Note: the PDK is modified. The flow below ran on ASAP7 with modified .lib files, in which the cells' delays, pin capacitances and power were randomly rescaled. The results are therefore not those of the original ASAP7. The other PDK files (.lef, .gds, wire RC) are unchanged.

==> src/rtl/seq_scheduler.sv <==
// Streams a 32-bit word MSB-first into an external sequence detector,
// collecting its delayed match responses into a bitmap and hit count.
//
// Ports:
//   clk, reset         clock and synchronous active-high reset
//   in_valid/in_ready  word handshake; in_ready is high only in IDLE
//   in_data, in_len    pattern word and length (0 or >32 means 32)
//   abort              cancels a run in CLEAR, SHIFT or DRAIN
//   det_x, det_clr     serial bit and one-cycle clear to the detector
//   det_y              detector match response
//   busy, done         not-IDLE flag and one-cycle completion pulse
//   match_count/map    hit count and per-bit hit map of the last run
module seq_scheduler #(
  parameter int DET_LATENCY = 1
) (
  input  logic        clk,
  input  logic        reset,
  input  logic        in_valid,
  output logic        in_ready,
  input  logic [31:0] in_data,
  input  logic [5:0]  in_len,
  input  logic        abort,
  output logic        det_x,
  output logic        det_clr,
  input  logic        det_y,
  output logic        busy,
  output logic        done,
  output logic [5:0]  match_count,
  output logic [31:0] match_map
);

  typedef enum logic [2:0] {
    IDLE,
    CLEAR,
    SHIFT,
    DRAIN,
    DONE
  } state_t;

  localparam logic [5:0] LAT = 6'(DET_LATENCY);

  state_t      state;
  logic [31:0] data;
  logic [5:0]  len;
  logic [5:0]  pos;
  logic [5:0]  len_eff;
  logic [5:0]  idx;
  logic        hit;
  logic        last_shift;
  logic        last_drain;

  assign len_eff = (in_len == 6'd0 || in_len > 6'd32)
                 ? 6'd32 : in_len;

  // pos counts SHIFT/DRAIN cycles; the response seen now
  // belongs to the bit driven LAT cycles earlier.
  assign idx = pos - LAT;
  assign hit = (state == SHIFT || state == DRAIN)
            && (pos >= LAT) && (idx < len) && det_y;

  assign last_shift = (pos == len - 6'd1);
  assign last_drain = (pos == len + LAT - 6'd1);

  assign in_ready = (state == IDLE);
  assign busy     = (state != IDLE);
  assign done     = (state == DONE);

  always_ff @(posedge clk) begin
    if (reset) begin
      state       <= IDLE;
      data        <= '0;
      len         <= '0;
      pos         <= '0;
      det_x       <= 1'b0;
      det_clr     <= 1'b0;
      match_count <= '0;
      match_map   <= '0;
    end else begin
      // Sampling still happens on an aborting edge, so partial
      // results include the response arriving in that cycle.
      if (hit) begin
        match_map[idx[4:0]] <= 1'b1;
        match_count         <= match_count + 6'd1;
      end
      unique case (state)
        IDLE: begin
          if (in_valid) begin
            data        <= in_data;
            len         <= len_eff;
            match_count <= '0;
            match_map   <= '0;
            det_clr     <= 1'b1;
            state       <= CLEAR;
          end
        end
        CLEAR: begin
          det_clr <= 1'b0;
          pos     <= '0;
          if (abort) begin
            state <= IDLE;
          end else begin
            det_x <= data[31];
            data  <= data << 1;
            state <= SHIFT;
          end
        end
        SHIFT: begin
          pos <= pos + 6'd1;
          if (abort) begin
            det_x <= 1'b0;
            state <= IDLE;
          end else if (last_shift) begin
            det_x <= 1'b0;
            state <= (LAT == 6'd0) ? DONE : DRAIN;
          end else begin
            det_x <= data[31];
            data  <= data << 1;
          end
        end
        DRAIN: begin
          pos <= pos + 6'd1;
          if (abort) begin
            state <= IDLE;
          end else if (last_drain) begin
            state <= DONE;
          end
        end
        DONE: begin
          state <= IDLE;
        end
        default: begin
          state <= IDLE;
        end
      endcase
    end
  end

endmodule

==> config.mk <==
export PLATFORM = asap7
export DESIGN_NAME = seq_scheduler
export DESIGN_NICKNAME = d
export VERILOG_FILES = /design/src/rtl/seq_scheduler.sv
export SDC_FILE = /design/constraint.sdc
export NUM_CORES = 1
export LEC_CHECK = 0
export ABC_AREA = 1
export BC_NLDM_LIB_FILES = /design/modified/asap7sc7p5t_AO_RVT_FF_nldm_211120.lib /design/modified/asap7sc7p5t_INVBUF_RVT_FF_nldm_220122.lib /design/modified/asap7sc7p5t_OA_RVT_FF_nldm_211120.lib /design/modified/asap7sc7p5t_SIMPLE_RVT_FF_nldm_211120.lib /design/modified/asap7sc7p5t_SEQ_RVT_FF_nldm_220123.lib
export BUFFER_PORTS_ARGS = -buffer_cell BUFx2_ASAP7_75t_R
export CORE_MARGIN = 2
export CORE_UTILIZATION = 35
export CORNER = BC
export CTS_BUF_LIST = BUFx16f_ASAP7_75t_R
export DETAILED_ROUTE_END_ITERATION = 8
export SLEW_MARGIN = 20
export SYNTH_ARGS = -nofsm -noshare
export SYNTH_HDL_FRONTEND = slang
export SYNTH_SLANG_ARGS = --single-unit
==> constraint.sdc <==
# times in ps, capacitances in fF
create_clock -name clk -period 383 [get_ports clk]
set_clock_uncertainty 15 [all_clocks]
set_input_delay 19.15 -clock clk [delete_from_list [all_inputs] [get_ports clk]]
set_output_delay 19.15 -clock clk [all_outputs]
set_load 1 [all_outputs]
==> asap7_excerpts/config.mk <==
# From asap7/config.mk (excerpt)
# The design's config.mk overrides what is set with ?=.
export DONT_USE_CELLS          = *x1p*_ASAP7* *xp*_ASAP7*
export DONT_USE_CELLS          += SDF* ICG*
export PLACE_DENSITY ?= 0.60
export MIN_ROUTING_LAYER       ?= M2
export MIN_CLK_ROUTING_LAYER   ?= M4
export MAX_ROUTING_LAYER       ?= M7
==> asap7_excerpts/tech.lef <==
# From asap7/lef/asap7_tech_1x_201209.lef (excerpt)
LAYER M2
  TYPE ROUTING ;
  DIRECTION HORIZONTAL ;
  WIDTH 0.018 ;
  PITCH 0.045 0.036 ;
END M2
LAYER M3
  TYPE ROUTING ;
  DIRECTION VERTICAL ;
  PITCH 0.036 ;
  WIDTH 0.018 ;
END M3
LAYER M4
  TYPE ROUTING ;
  DIRECTION HORIZONTAL ;
  PITCH 0.048 ;
  WIDTH 0.024 ;
END M4
LAYER M5
  TYPE ROUTING ;
  DIRECTION VERTICAL ;
  PITCH 0.048 ;
  WIDTH 0.024 ;
END M5
LAYER M6
  TYPE ROUTING ;
  DIRECTION HORIZONTAL ;
  PITCH 0.064 ;
  WIDTH 0.032 ;
END M6
LAYER M7
  TYPE ROUTING ;
  DIRECTION VERTICAL ;
  PITCH 0.064 ;
  WIDTH 0.032 ;
  TYPE ROUTING ;
  DIRECTION VERTICAL ;
END M7
# From asap7/lef/asap7sc7p5t_28_R_1x_220121a.lef (excerpt)
SITE asap7sc7p5t
  CLASS CORE ;
  SIZE 0.054 BY 0.270 ;
END asap7sc7p5t
==> asap7_excerpts/setRC.tcl <==
# From asap7/setRC.tcl (excerpt)
# Resistance in kohm and capacitance in fF, per um of wire. Final timing uses extracted values instead.
set_layer_rc -layer M2 -resistance 4.62311E-02 -capacitance 1.84542E-01
set_layer_rc -layer M3 -resistance 3.63251E-02 -capacitance 1.53955E-01
set_layer_rc -layer M4 -resistance 2.03083E-02 -capacitance 1.89434E-01
set_layer_rc -layer M5 -resistance 1.93005E-02 -capacitance 1.71593E-01
set_layer_rc -layer M6 -resistance 1.18619E-02 -capacitance 1.76146E-01
set_layer_rc -layer M7 -resistance 1.25311E-02 -capacitance 1.47030E-01
set_wire_rc -signal -resistance 3.23151E-02 -capacitance 1.73323E-01
set_wire_rc -clock -resistance 5.13971E-02 -capacitance 1.44549E-01
==> asap7_excerpts/modified/cells.lib <==
/* modified .lib: these are not the original PDK's values */
/* Excerpt of the modified library that the flow read. It holds, for a selection of cell families,
   the type with the most instances after synthesis (run 1). It also covers part of the worst setup
   path after synthesis (run 1). Some of that path's arcs have their delay table, with only the
   index points near the path's slews and loads. The other tables are samples, cut to their first
   index points. All files have the units and conditions of the first. Everything else is left out.
   */
/* /design/modified/asap7sc7p5t_AO_RVT_FF_nldm_211120.lib (modified) */
library (asap7sc7p5t_AO_RVT_FF_nldm_211120) {
  delay_model : table_lookup;
  capacitive_load_unit (1,ff);
  leakage_power_unit : "1pW";
  time_unit : "1ps";
  voltage_unit : "1V";
  nom_voltage : 0.77;
  lu_table_template (delay_template_7x7_x1) {
    variable_1 : input_net_transition;
    variable_2 : total_output_net_capacitance;
  }
  cell (AO21x1_ASAP7_75t_R) {
    area : 0.08748;
    leakage_power () {
      value : 72.9934;
    }
    pin (Y) {
      direction : output;
      function : "(A1 * A2) + (B)";
      timing () {
        related_pin : "A1";
        timing_sense : positive_unate;
        timing_type : combinational;
        cell_rise (delay_template_7x7_x1) {
          index_1 ("5, 10");
          index_2 ("0.72, 1.44, 2.88");
          values ( \
            "12.6747, 15.0129, 19.201", \
            "13.5772, 15.9192, 20.1017" \
          );
        }
      }
    }
    pin (A1) {
      direction : input;
      capacitance : 0.533207;
      rise_capacitance : 0.533207;
      fall_capacitance : 0.525973;
    }
    pin (A2) {
      direction : input;
      capacitance : 0.545389;
      rise_capacitance : 0.545389;
      fall_capacitance : 0.545241;
    }
    pin (B) {
      direction : input;
      capacitance : 0.545638;
      rise_capacitance : 0.539063;
      fall_capacitance : 0.545638;
    }
  }
}
/* /design/modified/asap7sc7p5t_INVBUF_RVT_FF_nldm_220122.lib (modified) */
library (asap7sc7p5t_INVBUF_RVT_FF_nldm_211120) {
  lu_table_template (delay_template_7x7_x1) {
    variable_1 : input_net_transition;
    variable_2 : total_output_net_capacitance;
  }
  cell (BUFx2_ASAP7_75t_R) {
    area : 0.0729;
    leakage_power () {
      value : 76.5412;
    }
    pin (Y) {
      direction : output;
      function : "A";
    }
    pin (A) {
      direction : input;
      capacitance : 0.444322;
      rise_capacitance : 0.444322;
      fall_capacitance : 0.444064;
    }
  }
  cell (BUFx6f_ASAP7_75t_R) {
    area : 0.1458;
    pin (Y) {
      direction : output;
      function : "A";
      timing () {
        related_pin : "A";
        timing_sense : positive_unate;
        timing_type : combinational;
        cell_rise (delay_template_7x7_x1) {
          index_1 ("10, 20, 40");
          index_2 ("5.76, 11.52, 23.04");
          values ( \
            "10.5451, 12.6708, 16.6077", \
            "12.4101, 14.545, 18.5058", \
            "14.9805, 17.1689, 21.1283" \
          );
        }
      }
    }
    pin (A) {
      direction : input;
      capacitance : 1.02653;
      rise_capacitance : 1.02653;
      fall_capacitance : 1.02381;
    }
  }
  cell (INVx1_ASAP7_75t_R) {
    area : 0.04374;
    leakage_power () {
      value : 24.136;
    }
    pin (Y) {
      direction : output;
      function : "!A";
    }
    pin (A) {
      direction : input;
      capacitance : 0.512787;
      rise_capacitance : 0.512759;
      fall_capacitance : 0.512787;
    }
  }
  cell (INVx4_ASAP7_75t_R) {
    area : 0.08748;
    pin (Y) {
      direction : output;
      function : "!A";
      timing () {
        related_pin : "A";
        timing_sense : negative_unate;
        timing_type : combinational;
        cell_fall (delay_template_7x7_x1) {
          index_1 ("10, 20, 40, 80");
          index_2 ("5.76, 11.52, 23.04");
          values ( \
            "5.0116, 7.22586, 11.5724", \
            "6.3644, 9.13914, 13.5856", \
            "8.14291, 11.8459, 17.4168", \
            "10.2751, 15.1757, 22.6922" \
          );
        }
      }
    }
    pin (A) {
      direction : input;
      capacitance : 1.94498;
      rise_capacitance : 1.94498;
      fall_capacitance : 1.94221;
    }
  }
}
/* /design/modified/asap7sc7p5t_OA_RVT_FF_nldm_211120.lib (modified) */
library (asap7sc7p5t_OA_RVT_FF_nldm_211120) {
  lu_table_template (delay_template_7x7_x1) {
    variable_1 : input_net_transition;
    variable_2 : total_output_net_capacitance;
  }
  power_lut_template (power_template_7x7_x1) {
    variable_1 : input_transition_time;
    variable_2 : total_output_net_capacitance;
  }
  cell (OAI21x1_ASAP7_75t_R) {
    area : 0.11664;
    leakage_power () {
      value : 111.721;
    }
    pin (Y) {
      direction : output;
      function : "(!A1 * !A2) + (!B)";
      timing () {
        related_pin : "A1";
        timing_sense : negative_unate;
        timing_type : combinational;
        cell_rise (delay_template_7x7_x1) {
          index_1 ("5, 10");
          index_2 ("0.72, 1.44, 2.88");
          values ( \
            "5.71808, 7.15503, 9.93525", \
            "6.84714, 8.26155, 11.0503" \
          );
        }
      }
      internal_power () {
        related_pin : "B";
        when : "(!A1 * A2)";
        rise_power (power_template_7x7_x1) {
          index_1 ("5, 10");
          index_2 ("0.72, 1.44");
          values ( \
            "0.251065, 0.25592", \
            "0.245249, 0.248179" \
          );
        }
      }
    }
    pin (A1) {
      direction : input;
      capacitance : 1.12768;
      rise_capacitance : 1.12768;
      fall_capacitance : 1.11468;
    }
    pin (A2) {
      direction : input;
      capacitance : 0.981817;
      rise_capacitance : 0.980625;
      fall_capacitance : 0.981817;
    }
    pin (B) {
      direction : input;
      capacitance : 1.25479;
      rise_capacitance : 1.25423;
      fall_capacitance : 1.25479;
    }
  }
}
/* /design/modified/asap7sc7p5t_SIMPLE_RVT_FF_nldm_211120.lib (modified) */
library (asap7sc7p5t_SIMPLE_RVT_FF_nldm_250407) {
  lu_table_template (delay_template_7x7) {
    variable_1 : input_net_transition;
    variable_2 : total_output_net_capacitance;
  }
  power_lut_template (power_template_7x7) {
    variable_1 : input_transition_time;
    variable_2 : total_output_net_capacitance;
  }
  cell (AND2x2_ASAP7_75t_R) {
    area : 0.08748;
    cell_leakage_power : 74.9394;
    leakage_power () {
      value : 74.9394;
    }
    pin (Y) {
      direction : output;
      function : "(A * B)";
      timing () {
        related_pin : "A";
        timing_sense : positive_unate;
        timing_type : combinational;
        cell_rise (delay_template_7x7) {
          index_1 ("5, 10, 20");
          index_2 ("1.44, 2.88, 5.76");
          values ( \
            "15.8326, 18.5436, 23.2201", \
            "16.8894, 19.5978, 24.2681", \
            "18.7754, 21.4982, 26.1823" \
          );
        }
      }
    }
    pin (A) {
      direction : input;
      capacitance : 0.458077;
      rise_capacitance : 0.458077;
      fall_capacitance : 0.448931;
    }
    pin (B) {
      direction : input;
      capacitance : 0.467379;
      rise_capacitance : 0.466673;
      fall_capacitance : 0.467379;
    }
  }
  cell (NAND2x1_ASAP7_75t_R) {
    area : 0.08748;
    cell_leakage_power : 67.9112;
    leakage_power () {
      value : 67.9112;
    }
    pin (Y) {
      direction : output;
      function : "(!A) + (!B)";
    }
    pin (A) {
      direction : input;
      capacitance : 0.917133;
      rise_capacitance : 0.917133;
      fall_capacitance : 0.888513;
    }
    pin (B) {
      direction : input;
      capacitance : 0.918467;
      rise_capacitance : 0.917099;
      fall_capacitance : 0.918467;
    }
  }
  cell (NAND2x2_ASAP7_75t_R) {
    area : 0.1458;
    pin (Y) {
      direction : output;
      function : "(!A) + (!B)";
      timing () {
        related_pin : "A";
        timing_sense : negative_unate;
        timing_type : combinational;
        cell_fall (delay_template_7x7) {
          index_1 ("5, 10");
          index_2 ("1.44, 2.88");
          values ( \
            "5.41742, 6.87075", \
            "6.21315, 7.83092" \
          );
        }
      }
    }
    pin (A) {
      direction : input;
      capacitance : 1.78423;
      rise_capacitance : 1.78423;
      fall_capacitance : 1.73076;
    }
    pin (B) {
      direction : input;
      capacitance : 1.8885;
      rise_capacitance : 1.88526;
      fall_capacitance : 1.8885;
    }
  }
  cell (NOR2x1_ASAP7_75t_R) {
    area : 0.08748;
    cell_leakage_power : 36.6983;
    leakage_power () {
      value : 36.6983;
    }
    pin (Y) {
      direction : output;
      function : "(!A * !B)";
      internal_power () {
        related_pin : "B";
        rise_power (power_template_7x7) {
          index_1 ("5, 10");
          index_2 ("0.72, 1.44, 2.88");
          values ( \
            "0.390461, 0.399484, 0.406742", \
            "0.380428, 0.387911, 0.397773" \
          );
        }
      }
    }
    pin (A) {
      direction : input;
      capacitance : 1.20928;
      rise_capacitance : 1.16855;
      fall_capacitance : 1.20928;
    }
    pin (B) {
      direction : input;
      capacitance : 1.22565;
      rise_capacitance : 1.22565;
      fall_capacitance : 1.22348;
    }
  }
  cell (NOR2x2_ASAP7_75t_R) {
    area : 0.1458;
    pin (Y) {
      direction : output;
      function : "(!A * !B)";
      timing () {
        related_pin : "B";
        timing_sense : negative_unate;
        timing_type : combinational;
        cell_rise (delay_template_7x7) {
          index_1 ("5, 10, 20, 40");
          index_2 ("1.44, 2.88, 5.76, 11.52");
          values ( \
            "4.87213, 6.45561, 9.502, 15.4834", \
            "5.98428, 7.66361, 10.7233, 16.7246", \
            "7.40602, 9.63048, 13.232, 19.264", \
            "9.31384, 12.1974, 16.912, 24.2501" \
          );
        }
      }
    }
    pin (A) {
      direction : input;
      capacitance : 2.34022;
      rise_capacitance : 2.26305;
      fall_capacitance : 2.34022;
    }
    pin (B) {
      direction : input;
      capacitance : 2.4715;
      rise_capacitance : 2.4715;
      fall_capacitance : 2.46682;
    }
  }
  cell (OR5x1_ASAP7_75t_R) {
    area : 0.11664;
    cell_leakage_power : 49.0065;
    leakage_power () {
      value : 49.0065;
    }
    pin (Y) {
      direction : output;
      function : "(A) + (B) + (C) + (D) + (E)";
      timing () {
        related_pin : "A";
        timing_sense : positive_unate;
        timing_type : combinational;
        cell_rise (delay_template_7x7) {
          index_1 ("5, 10, 20");
          index_2 ("0.72, 1.44");
          values ( \
            "10.8344, 12.7701", \
            "12.2073, 14.1427", \
            "14.4783, 16.4345" \
          );
        }
      }
    }
    pin (A) {
      direction : input;
      capacitance : 0.555993;
      rise_capacitance : 0.555993;
      fall_capacitance : 0.554127;
    }
    pin (B) {
      direction : input;
      capacitance : 0.512028;
      rise_capacitance : 0.500862;
      fall_capacitance : 0.512028;
    }
    pin (C) {
      direction : input;
      capacitance : 0.510065;
      rise_capacitance : 0.498356;
      fall_capacitance : 0.510065;
    }
    pin (D) {
      direction : input;
      capacitance : 0.510462;
      rise_capacitance : 0.497845;
      fall_capacitance : 0.510462;
    }
    pin (E) {
      direction : input;
      capacitance : 0.550416;
      rise_capacitance : 0.536995;
      fall_capacitance : 0.550416;
    }
  }
  cell (XOR2x2_ASAP7_75t_R) {
    area : 0.16038;
    cell_leakage_power : 179.801;
    leakage_power () {
      value : 179.801;
    }
    pin (Y) {
      direction : output;
      function : "(A * !B) + (!A * B)";
      timing () {
        related_pin : "A";
        timing_sense : non_unate;
        timing_type : combinational;
        cell_rise (delay_template_7x7) {
          index_1 ("5, 10, 20");
          index_2 ("1.44, 2.88");
          values ( \
            "23.2362, 25.8367", \
            "24.7122, 27.3169", \
            "27.2792, 29.886" \
          );
        }
      }
    }
    pin (A) {
      direction : input;
      capacitance : 0.946035;
      rise_capacitance : 0.872783;
      fall_capacitance : 0.946035;
    }
    pin (B) {
      direction : input;
      capacitance : 1.02765;
      rise_capacitance : 1.02765;
      fall_capacitance : 1.02144;
    }
  }
}
/* /design/modified/asap7sc7p5t_SEQ_RVT_FF_nldm_220123.lib (modified) */
library (asap7sc7p5t_SEQ_RVT_FF_nldm_220123) {
  lu_table_template (delay_template_7x7) {
    variable_1 : input_net_transition;
    variable_2 : total_output_net_capacitance;
  }
  power_lut_template (passive_power_template_7x1) {
    variable_1 : input_transition_time;
  }
  cell (DFFHQNx1_ASAP7_75t_R) {
    area : 0.2916;
    leakage_power () {
      value : 126.586;
    }
    pin (QN) {
      direction : output;
      function : "IQN";
      timing () {
        related_pin : "CLK";
        timing_sense : non_unate;
        timing_type : rising_edge;
        cell_rise (delay_template_7x7) {
          index_1 ("5, 10");
          index_2 ("0.72, 1.44");
          values ( \
            "28.0166, 30.7815", \
            "29.3221, 32.054" \
          );
        }
      }
    }
    pin (CLK) {
      direction : input;
      capacitance : 0.51679;
      rise_capacitance : 0.512275;
      fall_capacitance : 0.51679;
      internal_power () {
        when : "(!D * !QN)";
        fall_power (passive_power_template_7x1) {
          index_1 ("5, 10, 20");
          values ( \
            "0.627747, 0.62268, 0.61817" \
          );
        }
      }
    }
    pin (D) {
      direction : input;
      capacitance : 0.615136;
      rise_capacitance : 0.615136;
      fall_capacitance : 0.613063;
    }
    ff (IQN,IQNN) {
      clocked_on : "CLK";
      next_state : "!D";
    }
  }
}
# results with the modified .lib
== The excerpt's cells in the synthesized netlist (run 1) ==
{| class="wikitable"
|+ Cells by type
! library cell !! number !! total area (um^2)
|-
| NOR2x1 || 162 || 14.172
|-
| INVx1 || 156 || 6.823
|-
| OAI21x1 || 93 || 10.848
|-
| DFFHQNx1 || 87 || 25.369
|-
| AO21x1 || 40 || 3.499
|-
| BUFx2 || 22 || 1.604
|-
| OR5x1 || 20 || 2.333
|-
| NAND2x1 || 16 || 1.400
|-
| BUFx6f || 11 || 1.604
|-
| AND2x2 || 8 || 0.700
|-
| XOR2x2 || 6 || 0.962
|-
| NAND2x2 || 5 || 0.729
|-
| NOR2x2 || 4 || 0.583
|-
| INVx4 || 1 || 0.087
|-
| other types (18) || 77 || 9.331
|-
| all cells || 708 || 80.044
|}

== Slew, load and delay along the worst setup path after synthesis (run 1) ==
No wires, ideal clock.

* Path type: flip-flop to flip-flop
* Clock arrival at the launching flip-flop: 0.0 ps

{| class="wikitable"
|+ Arc by arc
! library cell !! timing arc !! edge in and out !! input slew (ps) !! fanout !! load capacitance (fF) !! arc delay (ps) !! arrival at the output (ps)
|-
| DFFHQNx1 || CLK -> QN || rise -> rise || 0.0 || 1 || 1.03 || 27.9 || 27.9
|-
| BUFx6f || A -> Y || rise -> rise || 12.2 || 9 || 7.98 || 11.8 || 39.7
|-
| NAND2x2 || A -> Y || rise -> fall || 8.3 || 2 || 2.23 || 6.8 || 46.5
|-
| BUFx6f || A -> Y || fall -> fall || 8.4 || 10 || 9.80 || 12.0 || 58.4
|-
| OAI21x1 || A1 -> Y || fall -> rise || 8.6 || 1 || 1.25 || 7.6 || 66.0
|-
| OAI21x1 || B -> Y || rise -> fall || 10.2 || 3 || 2.18 || 8.2 || 74.2
|-
| OAI22x1 || A1 -> Y || fall -> rise || 12.7 || 2 || 3.24 || 11.9 || 86.1
|-
| OAI21x1 || A2 -> Y || rise -> fall || 22.9 || 3 || 5.04 || 13.7 || 99.9
|-
| NOR2x2 || B -> Y || fall -> rise || 21.1 || 9 || 8.32 || 16.1 || 116.0
|-
| INVx4 || A -> Y || rise -> fall || 23.8 || 4 || 6.92 || 7.3 || 123.3
|-
| BUFx12f || A -> Y || fall -> fall || 9.0 || 10 || 11.76 || 11.2 || 134.5
|-
| OA21x2 || A1 -> Y || fall -> fall || 6.9 || 1 || 2.47 || 14.4 || 148.9
|-
| NOR2x2 || B -> Y || fall -> rise || 8.0 || 1 || 0.62 || 4.6 || 153.5
|}

* Arrival time: 153.5 ps
* Data required time: 355.6 ps
* Slack: 202.1 ps

# results with the modified .lib
==> flow_summary.yaml, run 1 <==
power_and_ir_drop:
  p_sw_share_pct: 37.80
  ir_drop_v: 0.003558
  p_clk_share_pct: 33.2
  internal_power_mw: 0.6601
  p_leak_nw: 46.85
  switchingPower_mw: 0.4011
  p_comb_share_pct: 30.4
  seqPwrFrac_pct: 36.4
  power-per-cell-area_nw_per_um2: 11760
floorplan:
  coreArea_um2: 223.7
  num_rows: 55
  die_w_um: 19.12
  die_h_um: 19.12
  ios: 86
  dieArea_um2: 365.7
  start_util_pct: 35.78
global_routing:
  grtUsageTotal_pct: 5.130
  grt-busiest-layer: "M2"
  grtUsagem4_pct: 2.728
  use_m2_pct: 11.17
  grt_first_pass_wirelength_um: 2449
  m3_usage_pct: 9.829
  grt_max_degree: 65
  gr-total-overflow: 0
  grt_pass1_vias: 4965
yosys:
  ys_types: 32
  netlist.top_cell.by_area: "DFFHQNx1"
  ys_seq_area_share_pct: 31.69
  synth-async-reset-ratio_pct: 0
  synth_nets: 751
  yosysMostFrequentCell: "NOR2x1"
  synth_flop_cell: "DFFHQNx1"
  ys_warn_count: 1
  synth_area_leaders: "DFFHQNx1 32%, NOR2x1 18%, OAI21x1 14%"
  syn_avg_cell_area_um2: 0.1131
  synth_area_um2: 80.04
  yosys_register_bits: 87
  synthTopCellsByCount: "162 x NOR2x1, 156 x INVx1, 93 x OAI21x1, 87 x DFFHQNx1, 40 x AO21x1"
  synth.top_cell.area_share_pct: 31.69
  synth_cells: 708
run:
  maxCapViolCount: 0
worst_setup_path:
  path_class: "reg -> reg"
  arrival_ps: 273
  start_kind: "register"
  end_kind: "register"
  crit_fanout: 31
  cp.required_ps: 385
sta:
  tightest_slew_ps: 144.0
  max_freq_mhz: 3695
  period_minus_slack_ps: 270.6
  relSlewSlack_pct: 55.00
  hold_viol_final: 0
  setup_viol_count_final: 0
  drv_slew: 0
  post-route-period-util_pct: 70.66
  setup-tns-final_ps: 0
  rsz0062_at_grt: "false"
clock_network:
  cts_buffers: 9
  clockBufferDepth: 2
  post-cts-setup-buffers: 0
  insertion_delay_ps: 27
  hold_buffers: 17
  cts_resized: 0
  clk_pin_slew_ps: 9
  htree_levels: 3
  cts_root_buffer: "BUFx16f"
  cts_sinks: 87
  tritoncts: "done"
place:
  dpl.hpwl_um: 1167
  io_buffers: 85
  gp_congestion: 0.5539
route:
  drc: 0
  routedWlPerCell_um: 1.699
  vias_per_cell: 6.037
  vias: 5391
  wirelength_um: 1517
  firstDrtPassIters: 4
  final_antenna_net_count: 0
  dr.first_iter.drc_count: 75
cells_and_area:
  nets: 821
  final_layout_size_suffix_gt1_share_pct: 20.95
  areaGrowthSynthToFinish_pct: 12.73
  utilization_pct: 40.33
  n_antenna_cell: 0
min_path:
  hold_path.class: "in -> reg"
run_status:
  outcome: "complete, no violations"
[power by group through the flow]
stage	Clock (mW)	Combinational, mW	Sequential (mW)
floorplan	0	0.317	0.382
global placement	0	0.321	0.393
detailed placement	0	0.322	0.393
CTS	0.357	0.326	0.387
global route	0.367	0.344	0.388
finish	0.352	0.323	0.386
[per-layer routing]
metal,wire [um],up-vias
M3,706,191
M5,42,0
M1,-,2325
M4,134,50
M6,0,0
M2,633,2825
M7,0,-
[critical path, cell delays in order, from the launching register on]
cell and delay [ps]:
DFFHQNx1 60, NAND2x2 43, NOR2x1 21, NAND2x1 18, OAI21x1 8, NOR2x1 7
OAI21x1 13, NOR2x2 17, INVx4 15, NOR2x1 12, OAI21x1 6, INVx1 5
[stage by stage]
step	std cells	worst slack [ps]	hold WS (ps)	cell area, um2	total power, mW
after floorplan	708	202.1	3.274	80.04	0.6988
after global placement	860	116.0	13.76	84.90	0.7138
after detailed placement	860	116.4	13.83	84.90	0.7144
after CTS	893	118.8	0.9161	90.24	1.071
after global routing	893	99.77	1.668	90.24	1.100
final	893	112.4	2.196	90.24	1.061
[flip-flops by register name (all words and copies together) (netlist names)]
signal,flops
match_count,6
data,32
state,3
det_x,1
det_clr,1
pos,6
match_map,32
len,6
[cell usage in the layout (no fill, tap or decap), types with 10 or more instances in the layout]
| cell type | count |
|---|---|
| BUFx2 | 102 |
| AO21x1 | 40 |
| OR5x1 | 20 |
| INVx1 | 157 |
| NAND2x1 | 16 |
| BUFx16f | 10 |
| NOR2x1 | 162 |
| OAI21x1 | 93 |
| DFFHQNx1 | 87 |
[cells by family after synthesis]
family	Yosys count	synth area share (%)
buf+inv	214	15.63
compound gates	160	22.37
simple gates	240	28.89
flops	87	31.69
xor+xnor	7	1.421
[path summary, 6_finish.rpt]
path	startpoint	endpoint	slack, ps	cells past startpoint
worst max-delay path	pos[0]	match_map[11]	112	11
worst min-delay path	in_len[2]	len[2]	2	5
worst max register to register	pos[0]	match_map[11]	112	11
worst min register to register	match_map[17]	match_map[17]	16	3
[area by class of cell]
cell class | instances | area, um2
Tap cell | 110 | 3.208
Multi-Input combinational cell | 407 | 42.17
Sequential cell | 87 | 25.37
Clock buffer | 10 | 3.208
Inverter | 166 | 7.465
Clock inverter | 6 | 0.8894
Timing Repair Buffer | 107 | 7.932
Fill cell | 1128 | 133.5
(Power assumes the default switching activity.)
==> run 2: changes to the inputs <==
Clock period 383 ps to 260 ps, I/O delays scaled along.
# results with the modified .lib
==> run 2 against run 1 <==
Net effect: first-iteration DRC count is 28% higher; cell area rose by 3.9%; die area unchanged; sequential share of layout area decreased by 1.1 points; register-to-register slack worse by 77 ps; sequential power up 47%; largest cell class unchanged.
==> flow_summary.yaml, run 2 (synthesis results as in run 1) <==
sta:
  setup_slack_ps: 35.54
  setup_viol_count_final: 0
  holdWs_ps: 3.422
  setup-tns-final_ps: 0
  hold_viol_final: 0
  relSlewSlack_pct: 71.83
  period_minus_slack_ps: 224.5
  max_freq_mhz: 4455
  drv_slew: 0
  rsz0062_at_grt: "false"
  tightest_slew_ps: 90.16
  post-route-period-util_pct: 86.33
worst_setup_path:
  reg2reg_to: "match_map[3]"
  crit_family: "simple AND/OR/NAND/NOR gates"
  cp.required_ps: 267
  end_kind: "register"
  slowest_stage: "DFFHQNx1"
  cpMostUsedCell: "OAI21x1"
  arrival_ps: 231
  worstRegToRegCells: 10
  crit_path_max_incr_delay_ps: 53
  reg2reg_slack_ps: 36
  start_kind: "register"
  worstReg2RegStart: "pos[3]"
  path_buf_inv: 3
  crit_path_cell_trace: "NAND2x1, OAI21x1, INVx1, OAI22x1, OAI21x1, NOR2x2, INVx4, NOR3x1, OAI21x1, INVx2"
  path_class: "reg -> reg"
  crit_fanout: 31
clock_network:
  cts_resized: 0
  hold_buffers: 58
  cts_buffers: 9
  cts_root_buffer: "BUFx16f"
  insertion_delay_ps: 27
  cts_sinks: 87
  tritoncts: "done"
  post-cts-setup-buffers: 0
  clk_pin_slew_ps: 8
  htree_levels: 3
  clockBufferDepth: 2
cells_and_area:
  nets: 871
  n_antenna_cell: 0
  layout_common_cells: "162 x NOR2x1, 158 x INVx1, 143 x BUFx2, 93 x OAI21x1, 87 x DFFHQNx1"
  areaGrowthSynthToFinish_pct: 17.12
  layout_commonest_cell: "NOR2x1"
  top_regs: "data: 32 flops, match_map: 32 flops"
  final_layout_size_suffix_gt1_share_pct: 25.48
  layoutNonFillerInstCount: 942
  nFillCells: 1176
  design_area_um2: 93.75
min_path:
  hp-start: "in_len[4]"
  hold_depth: 4
  hold_path.class: "in -> reg"
  hold_end: "len[5]"
power_and_ir_drop:
  power-per-cell-area_nw_per_um2: 17070
  p_sw_share_pct: 36.72
  ir_drop_v: 0.005220
  seqPwrFrac_pct: 35.5
  switchingPower_mw: 0.5875
  p_comb_share_pct: 31.2
  p_clk_share_pct: 33.3
  p_leak_nw: 49.74
  internal_power_mw: 1.012
global_routing:
  grtUsagem4_pct: 2.238
  grt_pass1_vias: 5197
  use_m2_pct: 11.72
  grt-busiest-layer: "M2"
  grtUsageTotal_pct: 5.258
  grt_max_degree: 37
  m3_usage_pct: 10.27
  gr-total-overflow: 0
  grt_first_pass_wirelength_um: 2538
place:
  io_buffers: 85
  gp_congestion: 0.5709
  pre_cts_slack_ps: 37.80
  dpl.hpwl_um: 1173
  place_area_um2: 85.75
  dp_cells: 869
route:
  firstDrtPassIters: 4
  vias_per_cell: 5.837
  final_antenna_net_count: 0
  wirelength_um: 1562
  vias: 5498
  dr.first_iter.drc_count: 96
  drc: 0
  routedWlPerCell_um: 1.658
floorplan:
  coreArea_um2: 223.7
  die_h_um: 19.12
  ios: 86
  die_w_um: 19.12
  start_util_pct: 35.78
  num_rows: 55
  dieArea_um2: 365.7
run:
  maxCapViolCount: 0
run_status:
  outcome: "complete, no violations"
-- run 2: cell type report --
cell class	instances	area (um2)	share of cell area (%)
repair buffers	157	11.77	12.55
clock inverters	4	0.2479	0.2644
well taps	110	3.208	3.421
inverters	166	7.465	7.963
clock buffers	11	3.528	3.764
multi-input cells	407	42.17	44.98
flip-flops and latches	87	25.37	27.06
-- run 2: power by group through the flow --
stage / Combinational, mW / Sequential, mW / Clock, mW
finish: 0.499 / 0.568 / 0.533
global placement: 0.486 / 0.576 / 0
CTS: 0.503 / 0.569 / 0.540
global route: 0.529 / 0.571 / 0.556
floorplan: 0.466 / 0.563 / 0
detailed placement: 0.485 / 0.576 / 0
-- run 2: how the worst max path moves through the flow --
stage	startpoint	to	depth (start not counted)	slack (ps)
2_1_floorplan	pos[0]	match_count[2]	12	79
3_3_place_gp	pos[0]	data[16]	11	39
3_5_place_dp	pos[0]	data[15]	11	38
4_1_cts	pos[0]	data[16]	11	40
5_1_grt	pos[3]	match_map[3]	10	26
6_report	pos[3]	match_map[3]	10	36
-- run 2: per-layer routing --
| layer | routed length (um) | up-vias | part of all wire (%) |
|---|---|---|---|
| M2 | 664 | 2803 | 43 |
| M4 | 127 | 44 | 8.1 |
| M1 | - | 2424 | - |
| M5 | 42 | 0 | 2.7 |
| M6 | 0 | 0 | 0 |
| M3 | 729 | 227 | 47 |
| M7 | 0 | - | 0 |
-- run 2: worst reg2reg max path: cells and delay by family (launching register included) --
kind | cells | stage delay (ps)
AOI/OAI and AO/OA | 4 | 46
buffers and inverters | 3 | 27
DFF | 1 | 53
and+or+nand+nor | 3 | 78
-- run 2: through the flow --
| step | total power [mW] | util (%) |
|---|---|---|
| floorplan | 1.029 | - |
| global placement | 1.062 | 38.33 |
| detailed placement | 1.061 | 38.33 |
| CTS | 1.612 | 41.90 |
| global route | 1.656 | 41.90 |
| finish | 1.600 | 41.90 |
==> run 3: changes to the inputs <==
--- a/config.mk
+++ b/config.mk
@@ -9,5 +9,5 @@
 export BC_NLDM_LIB_FILES = /design/modified/asap7sc7p5t_AO_RVT_FF_nldm_211120.lib /design/modified/asap7sc7p5t_INVBUF_RVT_FF_nldm_220122.lib /design/modified/asap7sc7p5t_OA_RVT_FF_nldm_211120.lib /design/modified/asap7sc7p5t_SIMPLE_RVT_FF_nldm_211120.lib /design/modified/asap7sc7p5t_SEQ_RVT_FF_nldm_220123.lib
 export BUFFER_PORTS_ARGS = -buffer_cell BUFx2_ASAP7_75t_R
-export CORE_MARGIN = 2
+export CORE_MARGIN = 0.5
 export CORE_UTILIZATION = 35
 export CORNER = BC
==> constraint.sdc (replaced) <==
# times in ps, capacitances in fF
create_clock -name clk -period 260 [get_ports clk]
set_clock_uncertainty 15 [all_clocks]
set_input_delay 26 -clock clk [delete_from_list [all_inputs] [get_ports clk]]
set_output_delay 26 -clock clk [all_outputs]
set_load 1 [all_outputs]
# results with the modified .lib
==> run 3 against run 2 <==
Net effect: cell count down 5.1%; via count down 3.1%; non-clock buffer count down 48; die area down 29%; global-route usage up 1.5 points; first-iteration DRC count up 8.3%; setup slack better by 2.6 ps; routed wire length down 10%; clock power down 5.1%; register-to-register slack better by 3 ps; critical endpoint unchanged; largest cell class unchanged.
==> flow_summary.yaml, run 3 (synthesis results as in run 1) <==
min_path:
  hold_end: "len[1]"
  hold_path.class: "in -> reg"
  hp-start: "in_len[1]"
  hold_depth: 4
clock_network:
  post-cts-setup-buffers: 0
  cts_root_buffer: "BUFx16f"
  htree_levels: 3
  tritoncts: "done"
  cts_sinks: 87
  cts_buffers: 9
  insertion_delay_ps: 27
  clockBufferDepth: 2
  clk_pin_slew_ps: 7
cells_and_area:
  layoutNonFillerInstCount: 894
  layout_common_cells: "162 x NOR2x1, 158 x INVx1, 93 x OAI21x1, 91 x BUFx2, 87 x DFFHQNx1"
  layout_commonest_cell: "NOR2x1"
  nets: 823
  top_regs: "data: 32 flops, match_map: 32 flops"
  n_antenna_cell: 0
  final_layout_size_suffix_gt1_share_pct: 20.92
  areaGrowthSynthToFinish_pct: 12.82
route:
  final_antenna_net_count: 0
  dr.first_iter.drc_count: 104
  vias_per_cell: 5.961
  routedWlPerCell_um: 1.573
  wirelength_um: 1406
  vias: 5329
  firstDrtPassIters: 4
  drc: 0
worst_setup_path:
  cp.required_ps: 266
  slowest_stage: "DFFHQNx1"
  arrival_ps: 228
  reg2reg_to: "match_map[3]"
  worstRegToRegCells: 11
  start_kind: "register"
  end_kind: "register"
  reg2reg_slack_ps: 38
  worstReg2RegStart: "pos[4]"
  crit_path_max_incr_delay_ps: 39
  cpMostUsedCell: "OAI21x1"
  path_buf_inv: 4
  path_class: "reg -> reg"
  crit_family: "buffers and inverters"
  crit_fanout: 31
  crit_path_cell_trace: "BUFx3, INVx1, OAI21x1, OAI21x1, OAI22x1, OAI21x1, NOR2x2, INVx4, NOR3x1, OAI21x1, INVx2"
run_status:
  outcome: "complete, no violations"
sta:
  tightest_slew_ps: 104.4
  max_freq_mhz: 4508
  hold_viol_final: 0
  post-route-period-util_pct: 85.31
  setup_viol_count_final: 0
  rsz0062_at_grt: "false"
  drv_slew: 0
  period_minus_slack_ps: 221.8
  relSlewSlack_pct: 67.37
  setup-tns-final_ps: 0
floorplan:
  dieArea_um2: 259.9
  ios: 86
  num_rows: 55
  start_util_pct: 35.78
  coreArea_um2: 223.7
  die_w_um: 16.12
  die_h_um: 16.12
place:
  dp_cells: 873
  gp_congestion: 0.5629
  io_buffers: 85
  dpl.hpwl_um: 1052
power_and_ir_drop:
  ir_drop_v: 0.006138
  p_leak_nw: 47.96
  power_mw: 1.563
  power-per-cell-area_nw_per_um2: 17310
global_routing:
  grt_pass1_vias: 4852
  gr-total-overflow: 0
  grt_first_pass_wirelength_um: 2288
  grt_max_degree: 64
  grtUsageTotal_pct: 6.742
run:
  maxCapViolCount: 0
-- run 3: power breakdown --
part | internal, mW | leakage [nW] | switching (mW)
Clock | 0.307 | 3.03 | 0.199
Sequential | 0.521 | 11.9 | 0.0437
Combinational | 0.151 | 33.0 | 0.341
-- run 3: timing repair --
item | in CTS | in global routing
endpoints found under the hold margin | 8 | 0
gates resized for setup | 0 | 0
hold buffers | 6 | 0
-- run 3: layout make-up --
cell class                 instances  area, um2
fill                            1172      133.4
multi-input combinational        407      42.17
clock inverter                     5     0.3353
inverter                         166      7.465
clock buffer                      10      3.208
sequential                        87      25.37
timing repair buffer             109      8.558
tap                              110      3.208
-- run 3: how the worst max path moves through the flow --
| stage | startpoint | endpoint | slack, ps | cells past startpoint |
|---|---|---|---|---|
| floorplan | pos[0] | match_count[2] | 79 | 12 |
| global placement | pos[4] | match_count[5] | 42 | 12 |
| detailed placement | pos[4] | match_count[5] | 42 | 12 |
| CTS | pos[4] | match_count[5] | 44 | 12 |
| global route | pos[4] | match_count[5] | 29 | 14 |
| finish | pos[4] | match_map[3] | 38 | 11 |
-- run 3: routing by layer --
metal | wire [um] | GRT usage (%)
M2 | 599 | 15.61
M3 | 668 | 13.11
M4 | 105 | 2.494
M5 | 32 | 1.711
M6 | 0 | 0
M7 | 0 | 0
-- run 3: tightest hold or removal path, stage by stage --
cell	delay, ps
BUFx2	8
BUFx2	9
AOI22x1	6
INVx1	3
-- run 3: per-stage QoR --
stage | area [um2] | utilization [%] | hold WS [ps] | setup slack [ps]
after floorplan | 80.04 | - | 10.12 | 79.09
after global placement | 86.33 | 38.59 | 15.75 | 41.62
after detailed placement | 86.33 | 38.59 | 15.88 | 42.43
after CTS | 90.31 | 40.36 | 0.9313 | 44.03
after global routing | 90.31 | 40.36 | 1.283 | 28.54
final | 90.31 | 40.36 | 1.833 | 38.18
